[src/rtl/video_timing_gen.sv]
// Free-running raster timing generator: pixel/line counters, blank/sync flags,
// line/frame pulses and a per-frame scroll accumulator. Optional macro VTG_NOISE_EN adds a 23-bit LFSR on rnd.
module video_timing_gen #(
    parameter int unsigned H_TOTAL      = 640,
    parameter int unsigned HBLANK_START = 310,
    parameter int unsigned HBLANK_END   = 440,
    parameter int unsigned HSYNC_START  = 336,
    parameter int unsigned HSYNC_END    = 368,
    parameter int unsigned V_TOTAL      = 312,
    parameter int unsigned VBLANK_START = 306,
    parameter int unsigned VBLANK_END   = 2,
    parameter int unsigned VSYNC_START  = 308,
    parameter int unsigned VSYNC_END    = 0,
    parameter int unsigned FRAME_STEP   = 6
) (
    input  logic        clk_pix,
    input  logic        reset,
    input  logic        ce_pix,
    output logic [9:0]  hc,
    output logic [8:0]  vc,
    output logic [9:0]  scroll,
    output logic        hblank,
    output logic        vblank,
    output logic        hsync,
    output logic        vsync,
    output logic        de,
    output logic        line_start,
    output logic        frame_start,
    output logic [22:0] rnd
);

    localparam logic [9:0] STEP = 10'(FRAME_STEP);

    logic [9:0] hc_q, hc_d;
    logic [8:0] vc_q, vc_d;
    logic [9:0] scroll_q, scroll_d;
    logic       hblank_q, hblank_d;
    logic       vblank_q, vblank_d;
    logic       hsync_q, hsync_d;
    logic       vsync_q, vsync_d;
    logic       de_q, de_d;
    logic       line_start_q, frame_start_q;
    logic       h_wrap, v_wrap;

    // Set wins over clear so equal START/END values latch the flag high.
    function automatic logic flag_next(input logic q, input logic set, input logic clr);
        logic r;
        r = q;
        if (set) begin
            r = 1'b1;
        end else if (clr) begin
            r = 1'b0;
        end
        return r;
    endfunction

    always_comb begin
        h_wrap   = (32'(hc_q) == H_TOTAL - 1);
        v_wrap   = (32'(vc_q) == V_TOTAL - 1);
        hc_d     = h_wrap ? 10'd0 : hc_q + 10'd1;
        vc_d     = vc_q;
        scroll_d = scroll_q;
        if (h_wrap) begin
            if (v_wrap) begin
                vc_d     = 9'd0;
                scroll_d = scroll_q + STEP;
            end else begin
                vc_d = vc_q + 9'd1;
            end
        end
        hblank_d = flag_next(hblank_q, 32'(hc_q) == HBLANK_START, 32'(hc_q) == HBLANK_END);
        hsync_d  = flag_next(hsync_q,  32'(hc_q) == HSYNC_START,  32'(hc_q) == HSYNC_END);
        vblank_d = flag_next(vblank_q, 32'(vc_q) == VBLANK_START, 32'(vc_q) == VBLANK_END);
        vsync_d  = flag_next(vsync_q,  32'(vc_q) == VSYNC_START,  32'(vc_q) == VSYNC_END);
        de_d     = !hblank_d && !vblank_d;
    end

    always_ff @(posedge clk_pix) begin
        if (reset) begin
            hc_q          <= '0;
            vc_q          <= '0;
            scroll_q      <= '0;
            hblank_q      <= 1'b0;
            vblank_q      <= 1'b0;
            hsync_q       <= 1'b0;
            vsync_q       <= 1'b0;
            de_q          <= 1'b0;
            line_start_q  <= 1'b0;
            frame_start_q <= 1'b0;
        end else if (ce_pix) begin
            hc_q          <= hc_d;
            vc_q          <= vc_d;
            scroll_q      <= scroll_d;
            hblank_q      <= hblank_d;
            vblank_q      <= vblank_d;
            hsync_q       <= hsync_d;
            vsync_q       <= vsync_d;
            de_q          <= de_d;
            line_start_q  <= h_wrap;
            frame_start_q <= h_wrap && v_wrap;
        end else begin
            line_start_q  <= 1'b0;
            frame_start_q <= 1'b0;
        end
    end

`ifdef VTG_NOISE_EN
    logic [22:0] rnd_q, rnd_d;

    // Fibonacci LFSR x^23 + x^18 + 1; seeded non-zero so it never locks up.
    assign rnd_d = {rnd_q[21:0], rnd_q[22] ^ rnd_q[17]};

    always_ff @(posedge clk_pix) begin
        if (reset) begin
            rnd_q <= 23'h000001;
        end else if (ce_pix) begin
            rnd_q <= rnd_d;
        end
    end

    assign rnd = rnd_q;
`else
    assign rnd = '0;
`endif

    assign hc          = hc_q;
    assign vc          = vc_q;
    assign scroll      = scroll_q;
    assign hblank      = hblank_q;
    assign vblank      = vblank_q;
    assign hsync       = hsync_q;
    assign vsync       = vsync_q;
    assign de          = de_q;
    assign line_start  = line_start_q;
    assign frame_start = frame_start_q;

endmodule

[config.mk]
export PLATFORM = asap7
export DESIGN_NAME = video_timing_gen
export DESIGN_NICKNAME = d
export VERILOG_FILES = /design/src/rtl/video_timing_gen.sv
export SDC_FILE = /design/constraint.sdc
export NUM_CORES = 1
export LEC_CHECK = 0
export BUFFER_PORTS_ARGS = -buffer_cell BUFx3_ASAP7_75t_R
export CORE_MARGIN = 1.5
export CORE_UTILIZATION = 45
export CORNER = BC
export CTS_CLUSTER_DIAMETER = 50
export CTS_CLUSTER_SIZE = 30
export DETAILED_ROUTE_END_ITERATION = 16
export PLACE_DENSITY_LB_ADDON = 0.12
export SYNTH_ARGS = -nofsm -noshare
export SYNTH_HDL_FRONTEND = slang
export SYNTH_SLANG_ARGS = --single-unit
[constraint.sdc]
# times in ps, capacitances in fF
create_clock -name clk_pix -period 205 [get_ports clk_pix]
set_input_delay 41 -clock clk_pix [delete_from_list [all_inputs] [get_ports clk_pix]]
set_output_delay 41 -clock clk_pix [all_outputs]
set_load 1 [all_outputs]
# Yosys cells after proc, flatten, opt, wreduce, memory -nomap -nowiden
# Cells that the tools add are included.
# Widths: inputs -> output; s select.
# word_totals
ff_bits	36
latch_bits	0
ram_bits	0
mem_bits_ro	0
input_bits	3
output_inout_bits	59
elab_cells	45
mem_count	0
# classes
n_addsub	3
multipliers	0
n_div	0
magnitude_cmp	0
n_eq_ne	9
shift	0
mux	10
n_bitwise	1
n_reduce_logical	12
# ops
cell	count
$eq 10x9->1 const B	4
$eq 9x9->1 const B	3
$add 10x1->10 const B	1
$add 10x3->10 const B	1
$eq 10x10->1 const B	1
$mux 10	1
$add 9x1->9 const B	1
$eq 9x2->1 const B	1
$logic_not 9->1	1
$mux 9	1
$mux 1	8
$reduce_and 2->1	3
$reduce_bool 2->1	2
$reduce_and 3->1	1
$logic_and 1x1->1	2
$logic_not 1->1	2
$reduce_or 2->1	1
$not 1->1	1

# Logic depth before layout (Yosys ltp)
# Gate-level depths: netlist of the first run.
# logic_depth
ltp_word	5
depth_mapped	8
ltp_nobuf	5

# Least setup slack after synthesis of the first run
# Ideal clock, no wire load.
# synth_timing
path_kind	reg-to-reg
start	register hc_q[0] (netlist: hc[0])
end	register scroll_q[9] (netlist: scroll[9])
setup_time_ps	5.6
t_arrival_ps	223.0
t_required_ps	199.4
path_slack_ps	-23.7
stages_incl_launch_ff	8
n_path_buf	2
synth_period_minus_slack_ps	228.7
path_cell_list	DFFHQNx1 -> OR2x2 -> OR5x1 -> BUFx3 -> OR5x1 -> BUFx6f -> OR5x1 -> AND3x2
# synth_between
elab_chain_cells	2
# synth_lines
element	line_no	rtl
start: declaration	34	logic [9:0] hc_q, hc_d;
start signal: assignment	80	hc_q <= '0;
start signal: assignment	91	hc_q <= hc_d;
$eq 10x10->1	58	h_wrap = (32'(hc_q) == H_TOTAL - 1);
$reduce_and 3->1 (no line)	-	
end signal: assignment	93	scroll_q <= scroll_d;
end: declaration	36	logic [9:0] scroll_q, scroll_d;
# Every way passes these cells.
# A chain may end at the register's enable or synchronous reset.

# Worst setup path after layout of the first run
# layout_timing
start	register hc_q[1] (netlist: hc[1])
end	register vc_q[4] (netlist: vc[4])
# layout_between
elab_chain_cells	2
# layout_lines
element	line_no	rtl
$eq 10x10->1	58	
$reduce_and 2->1 (no line)	-	
end signal: assignment	92	vc_q <= vc_d;
end: declaration	35	logic [8:0] vc_q, vc_d;
# Every way passes these cells.

==> results.toml, run 1 <==
[timing]
tightestPinTransition_ps = 59.3
skew_ps = 3.72
setup_viol = 0
min_period_ps = 200
timing.fmax_ghz = 5.01
holdWs_ps = 14.1
slew_viol_final = 0
slew_headroom_pct = 81.5
rsz0062_at_grt = "false"
fin_crit_sh_pct = 97.4
finalHoldViolations = 0

[pwr]
vdd_drop_max_mv = 4.53
power_uw = 471
p_leak_nw = 26.0
cellPowerDensity_mw_per_mm2 = 13000

[placement]
place_congestion = 0.532
io_buffer_count = 37
dp_hpwl_um = 526

[logic_synthesis]
yosysTopAreaCell = "DFFHQNx1"
synth_commonest_cells = "37 x INVx1, 35 x DFFHQNx1, 34 x BUFx2"
yosys.area_share.simple_pct = 32.9
yosysWarnings = 1
synth_xor_area_share_pct = 3.32
synth_fa_ha_area_share_pct = 0
syn-cell-area_um2 = 29.0
synth_cell_types = 29
synth_compound_area_share_pct = 13.1
yosysTopAreaCellShare_pct = 35.2
syn_inst = 249
synth_ff_type = "DFFHQNx1"
syn_avg_cell_area_um2 = 0.117
ys_seq_area_share_pct = 35.2
synth_most_common_cell = "INVx1"
async_flop_share_pct = 0
synth.area.top_cells = "DFFHQNx1 35%, BUFx2 8.5%, AND3x1 6.3%"
synth_comb_area_leader = "simple AND/OR/NAND/NOR gates"
ys_ff_latch = 35

[cts]
cts_max_level = 2
cts_resized = 0
cts_root_buffer = "BUFx2"
holdBufCountCts = 0
cts_num_sinks = 35
cts_buffers = 5
cts_tree = "built"
clk_latency_ps = 39
postCtsSetupRepairBufs = 0
clkTransAtPathRegs_ps = 25
cts_max_path_buffers = 2

[min_path]
hold_class = "primary input to register"

[floorplanning]
die_w_um = 11.0
core-area_um2 = 62.6
start_util_pct = 46.4
rows = 29
die_h_um = 11.0
dieArea_um2 = 122
ios = 62

[route]
m2_length_um = 254
dr.first_iter.drc_count = 36
vias_per_cell = 6.18
wl_per_cell_um = 1.74
routed_wl_um = 653
ant_nets = 0
dr.pass1.iters = 3
m3_length_um = 319
drc_errors = 0
wl_m4_um = 45
via_count = 2317

[setup_path]
critPathKind = "register to register"
path_cells = "OR2x2 > OR5x1 > BUFx3 > OR5x1 > AND2x2 > OA211x2"
endpoint_kind = "register"
crit_path_start_kind = "register"
cp.arrival_ps = 237
crit_family = "simple AND/OR/NAND/NOR gates"
critPathMaxStageDelay_ps = 44
crit_path_top_delay_cell = "DFFHQNx1"
crit_required_ps = 242
cp_common_cell = "OR5x1"
crit_fanout = 8
timing.critical_path.buf_inv = 1

[finish]
num-nets-final = 319
synthToLayoutAreaGrowth_pct = 25.2
drive_above_1_share_pct = 37.2
antenna_cells = 0
finish.utilization_pct = 58.1

[run]
maxCapViolations = 0

[grt]
grt.m3_usage_pct = 13.6
grt_pass1_wl_um = 1020
grt_overflow = 0
grt_max_degree = 18
m4_usage_pct = 2.19
m2_usage_pct = 13.3
grt_usage_pct = 6.46
grt.busiest_layer = "M3"
grt_pass1_vias = 2168

[status]
status = "complete, no violations"
## worst reg2reg max path, stage delays in order (launching register included)
cell,delay (ps)
DFFHQNx1,44
OR2x2,21
OR5x1,30
BUFx3,20
OR5x1,38
AND2x2,20
OA211x2,26
## through the flow
| step | std cells | worst slack [ps] | cell area, µm² | setup TNS [ps] |
|---|---|---|---|---|
| 2_1_floorplan | 272 | -14.9 | 30.1 | -64.4 |
| 3_3_place_gp | 367 | -0.927 | 35.5 | -1.69 |
| 3_5_place_dp | 367 | -2.43 | 35.5 | -5.59 |
| 4_1_cts | 375 | 5.96 | 36.3 | 0 |
| 5_1_grt | 375 | 0.0900 | 36.3 | 0 |
| 6_report | 375 | 5.26 | 36.3 | 0 |
## report_power, final
group          switching, mW  total (mW)  internal, mW
Clock                 0.0920       0.172        0.0802
Sequential           0.00192       0.261         0.260
Combinational         0.0204      0.0378        0.0173
Total                  0.114       0.471         0.357
## metal layers
| metal | part of all wire [%] | up-vias |
|---|---|---|
| M1 | - | 945 |
| M2 | 39 | 1203 |
| M3 | 49 | 125 |
| M4 | 6.9 | 44 |
| M5 | 5.1 | 0 |
| M6 | 0 | 0 |
| M7 | 0 | - |
## final cells by class
type	count	area, µm²
timing repair buffer	74	6.59
inverter	38	1.71
clock inverter	1	0.0729
clock buffer	7	0.714
sequential	35	10.2
tie	24	1.05
multi-input combinational	138	14.3
fill	362	26.2
tap	58	1.69
## final timing paths
path | slack, ps | endpoint | from | depth (start not counted)
worst max-delay path | 5 | vc[4] | hc[1] | 6
worst min-delay path | 14 | vsync | reset | 2
worst max register to register | 5 | vc[4] | hc[1] | 6
worst min register to register | 44 | hblank | hblank | 1
## flip-flops by register name (all words and copies together), names as in the netlist
signal and flops:
hc 10, scroll 9, hblank 1, hsync 1, vc 9, vsync 1
line_start 1, frame_start 1, de 1, vblank 1
## logic make-up (layout without fill, tap and decap cells)
kind of cell           count (synthesis)  count (layout)
buffers and inverters                 75             120
AO/OA/AOI/OAI                         34              34
XOR/XNOR                               6               6
other                                  1              24
AND/OR/NAND/NOR                       98              98
flip-flops                            35              35
## placed cells by master, fill, tap and decap left out, drive strengths merged
cell type and instances:
AO21 13, DFFHQN 35, OR4 13, AND4 1, AOI21 1, OA21 2, OR2 2, TIELO 24
AND5 8, OR5 10, AND3 22, AO31 1, INV 39, OR3 16, AO32 2, OAI21 9
BUF 81, OA211 4, AOI211 2, NAND2 8, NOR2 7, XNOR2 6, AND2 11
Power figures use the tool's default switching activity.
==> inputs of run 2 (changes only) <==
--- a/config.mk
+++ b/config.mk
@@ -13,6 +13,8 @@
 export CTS_CLUSTER_SIZE = 30
 export DETAILED_ROUTE_END_ITERATION = 16
 export PLACE_DENSITY_LB_ADDON = 0.12
+export RECOVER_POWER = 100
+export SLEW_MARGIN = 20
 export SYNTH_ARGS = -nofsm -noshare
 export SYNTH_HDL_FRONTEND = slang
 export SYNTH_SLANG_ARGS = --single-unit
==> results.toml, run 2 (synthesized netlist as in run 1, its figures left out) <==
[status]
status = "complete, no violations"

[pwr]
p_switching_uw = 115
internal_power_uw = 356
pwr-share-seq_pct = 55.6
p_leak_nw = 24.5
clkPwrFrac_pct = 36.7
vdd_drop_max_mv = 4.51
cellPowerDensity_mw_per_mm2 = 13200
p_sw_share_pct = 24.4
combPwrFrac_pct = 7.7

[finish]
drive_above_1_share_pct = 37.2
synthToLayoutAreaGrowth_pct = 23.2
final_area_um2 = 35.8
final_common_cell = "BUFx2"
multi_input_area_um2 = 14.3
most-common-layout-cells = "45 x BUFx2, 37 x INVx1, 34 x DFFHQNx1"
antenna_cells = 0
num-nets-final = 319
finish.utilization_pct = 57.1
largest_reg_flops = 10
final.fill_count = 383
regArea_um2 = 10.2

[cts]
clk_latency_ps = 39
cts_tree = "built"
clkTransAtPathRegs_ps = 25
holdBufCountCts = 0
cts_resized = 0
cts_max_level = 2
postCtsSetupRepairBufs = 0
cts_buffers = 5
cts_num_sinks = 35
cts_root_buffer = "BUFx2"
cts_max_path_buffers = 2

[grt]
grt_usage_pct = 6.46
grt_overflow = 0
grt_pass1_wl_um = 1020
grt_pass1_vias = 2168
grt_max_degree = 18

[timing]
slew_headroom_pct = 81.5
slew_viol_final = 0
min_period_ps = 200
skew_ps = 4.00
tightestPinTransition_ps = 59.2
rsz0062_at_grt = "false"
fin_ws_ps = 4.85
finalHoldViolations = 0
setup_viol = 0
fin_crit_sh_pct = 97.6
timing.fmax_ghz = 5.00

[route]
via_count = 2331
dr.first_iter.drc_count = 32
wl_per_cell_um = 1.75
routed_wl_um = 656
ant_nets = 0
drc_errors = 0
vias_per_cell = 6.22
dr.pass1.iters = 2

[setup_path]
reg2regPathDepth = 6
cp_common_cell = "AND5x1"
critPathMaxStageDelay_ps = 45
crit_family = "simple AND/OR/NAND/NOR gates"
crit_path_top_delay_cell = "DFFHQNx1"
crit_fanout = 4
endpoint_kind = "register"
cp.depth = 6
crit_path_start_kind = "register"
cp.arrival_ps = 232
crit_required_ps = 237
timing.critical_path.buf_inv = 1
critPathKind = "register to register"
path_cells = "BUFx2 > AND2x2 > AND5x1 > AND5x1 > AO31x2 > AND3x2"

[floorplanning]
die_h_um = 11.0
dieArea_um2 = 122
rows = 29
ios = 62
start_util_pct = 46.4
die_w_um = 11.0
core-area_um2 = 62.6

[placement]
dpl_worst_slack_ps = -2.43
dp_hpwl_um = 526
io_buffer_count = 37
post_dp_cell_area_um2 = 35.5
place_congestion = 0.532

[run]
maxCapViolations = 0

[min_path]
min_path_cells = 2
hold_class = "primary input to register"
-- run 2: cell types whose count changed in the layout (fill, tap and decap cells not counted) --
cell   delta
BUFx2    +40
BUFx3    -40
-- run 2: power groups by stage --
stage,Sequential (mW),Clock [mW],Combinational (mW)
after floorplan,0.273,0,0.0335
after global placement,0.272,0,0.0375
after detailed placement,0.272,0,0.0375
after CTS,0.262,0.175,0.0377
after global routing,0.262,0.182,0.0388
final,0.261,0.173,0.0362
-- run 2: worst register-to-register path: stages, from the launching register on --
cell	delay, ps
DFFHQNx1	45
BUFx2	21
AND2x2	17
AND5x1	34
AND5x1	39
AO31x2	19
AND3x2	20
-- run 2: layer usage --
metal / wire length [µm] / vias up / GRT usage, %
M1: - / 945 / -
M2: 255 / 1202 / 13.3
M3: 322 / 139 / 13.6
M4: 45 / 45 / 2.19
M5: 32 / 0 / 2.19
M6: 0 / 0 / 0
M7: 0 / - / 0
-- run 2: layout make-up --
type / instances / share of cell area, %
well taps: 58 / 4.73
clock inverters: 1 / 0.204
clock buffers: 7 / 2.00
inverters: 38 / 4.77
multi-input cells: 138 / 40.0
flip-flops and latches: 35 / 28.6
tie cells: 24 / 2.94
repair buffers: 74 / 16.8
-- run 2: per-stage QoR --
| step | std cells | hold slack (ps) | total power, mW | setup TNS (ps) |
|---|---|---|---|---|
| 2_1_floorplan | 272 | 40.3 | 0.307 | -64.4 |
| 3_3_place_gp | 367 | 42.4 | 0.309 | -1.69 |
| 3_5_place_dp | 367 | 43.1 | 0.309 | -5.59 |
| 4_1_cts | 375 | 13.3 | 0.474 | 0 |
| 5_1_grt | 375 | 12.6 | 0.482 | 0 |
| 6_report | 375 | 14.3 | 0.470 | 0 |
-- run 2: worst paths after layout --
kind	start	endpoint	slack, ps
worst max-delay path	vc[7]	scroll[9]	5
worst min-delay path	reset	vblank	14
worst max register to register	vc[7]	scroll[9]	5
worst min register to register	hblank	hblank	44
==> inputs of run 3 (changes only) <==
--- a/config.mk
+++ b/config.mk
@@ -5,6 +5,7 @@
 export SDC_FILE = /design/constraint.sdc
 export NUM_CORES = 1
 export LEC_CHECK = 0
+export ABC_AREA = 1
 export BUFFER_PORTS_ARGS = -buffer_cell BUFx3_ASAP7_75t_R
 export CORE_MARGIN = 1.5
 export CORE_UTILIZATION = 45
==> results.toml, run 3 <==
[status]
status = "complete, no violations"

[setup_path]
path_cells = "NOR2x2 > INVx2 > NOR3x1 > NAND2x1 > INVx2 > NAND2x2 > NAND2x1 > AOI21x1"
crit_path_start_kind = "register"
crit_required_ps = 231
crit_fanout = 8
critPathKind = "register to register"
cp.arrival_ps = 213
endpoint_kind = "register"
critPathMaxStageDelay_ps = 51
crit_path_top_delay_cell = "DFFHQNx1"

[logic_synthesis]
synth_most_common_cell = "NAND2x1"
yosysWarnings = 1
synth_commonest_cells = "40 x NAND2x1, 35 x DFFHQNx1, 33 x INVx1, 33 x NOR2x1, 29 x BUFx2"
syn-cell-area_um2 = 35.5
ys_seq_area_share_pct = 28.8
syn_avg_cell_area_um2 = 0.120
yosysTopAreaCell = "DFFHQNx1"
ys_ff_latch = 35
synth_cell_types = 35
async_flop_share_pct = 0
synth_ff_type = "DFFHQNx1"
syn_inst = 295
yosysTopAreaCellShare_pct = 28.8
synth.area.top_cells = "DFFHQNx1 29%, NAND2x1 9.9%, NOR2x1 8.1%"

[finish]
largest_reg_flops = 10
most-common-layout-cells = "40 x NAND2x1, 39 x INVx1, 37 x BUFx2"
antenna_cells = 0
final_common_cell = "NAND2x1"
synthToLayoutAreaGrowth_pct = 11.2
num-nets-final = 340
drive_above_1_share_pct = 27.5

[timing]
setup_tns_ps = 0
rsz0062_at_grt = "false"
skew_ps = 3.26
tightestPinTransition_ps = 64.3
fin_ws_ps = 17.6
min_period_ps = 187
slew_viol_final = 0
finalHoldViolations = 0
timing.fmax_ghz = 5.34
setup_viol = 0
fin_crit_sh_pct = 91.4
slew_headroom_pct = 79.9
holdWs_ps = 18.1

[route]
ant_nets = 0
routed_wl_um = 625
wl_per_cell_um = 1.55
vias_per_cell = 5.59
dr.pass1.iters = 3
via_count = 2246
drc_errors = 0
dr.first_iter.drc_count = 40

[cts]
cts_root_buffer = "BUFx2"
cts_max_level = 2
cts_resized = 0
clk_latency_ps = 38
clkTransAtPathRegs_ps = 25
cts_num_sinks = 35
holdBufCountCts = 0
cts_tree = "built"
cts_max_path_buffers = 2
cts_buffers = 5
postCtsSetupRepairBufs = 0

[floorplanning]
die_h_um = 11.9
dieArea_um2 = 141
rows = 32
start_util_pct = 46.4
die_w_um = 11.9
core-area_um2 = 76.5
ios = 62

[placement]
dpl_worst_slack_ps = 14.4
place_congestion = 0.553
io_buffer_count = 37
dp_hpwl_um = 528

[pwr]
cellPowerDensity_mw_per_mm2 = 11400
p_leak_nw = 22.8
vdd_drop_max_mv = 2.75
power_uw = 449

[grt]
grt_usage_pct = 5.74
grt_pass1_wl_um = 1030
grt_max_degree = 18
grt_pass1_vias = 2229
grt_overflow = 0

[run]
maxCapViolations = 0

[min_path]
hold_class = "primary input to register"
-- run 3: changes by cell type in the layout (fill, tap and decap cells not counted), moves of 10 or more --
cell	change
BUFx3	-17
AND3x1	-11
NOR3x1	+14
NOR2x1	+27
OR5x1	-10
AOI21x1	+20
NAND2x1	+32
OR3x1	-12
-- run 3: layout make-up --
type / count / area (µm²)
fill: 471 / 37.1
sequential: 35 / 10.2
inverter: 47 / 2.32
tap: 64 / 1.87
tie: 24 / 1.05
multi-input combinational: 178 / 19.8
clock buffer: 8 / 0.671
timing repair buffer: 46 / 3.57
-- run 3: worst paths after layout --
| check | from | to | slack, ps | cells past startpoint |
|---|---|---|---|---|
| min | ce_pix | vblank | 18 | 2 |
| max | vc[5] | scroll[8] | 18 | 8 |
| min reg2reg | hsync | hsync | 37 | 1 |
| max reg2reg | vc[5] | scroll[8] | 18 | 8 |
-- run 3: cell families (layout without fill, tap and decap cells) --
family,Yosys count,count (layout),synth area share (%)
and+or+nand+nor,131,131,40.4
AOI/OAI and AO/OA,42,42,13.6
xor gates and xnor gates,5,5,2.26
buffers and inverters,81,101,14.8
DFF,35,35,28.8
other,1,24,0.123
-- run 3: per-stage QoR --
step	std cells	utilization (%)	cell area (µm²)
3_5_place_dp	394	51.7	39.5
2_1_floorplan	318	-	36.5
4_1_cts	402	52.6	40.2
5_1_grt	402	51.6	39.5
6_report	402	51.6	39.5
3_3_place_gp	394	51.7	39.5
-- run 3: worst max-delay path, delay by kind of cell, from the launching register on --
family | cells | cell delay (ps)
flip-flops | 1 | 51
buffers and inverters | 2 | 23
AND/OR/NAND/NOR | 5 | 85
AO/OA/AOI/OAI | 1 | 10
-- run 3: power by group --
group,switching (mW),internal [mW],leakage [nW]
sequential,0.00377,0.259,5.76
combinational,0.0241,0.0117,16.6
clock,0.0886,0.0624,0.435
total,0.117,0.333,22.8
-- run 3: metal layers --
layer	GRT usage [%]	up-vias	routed length, µm
M2	12.8	1173	257
M6	0	0	0
M1	-	950	-
M3	10.8	86	280
M5	1.75	0	29
M4	2.76	37	57
M7	0	-	0
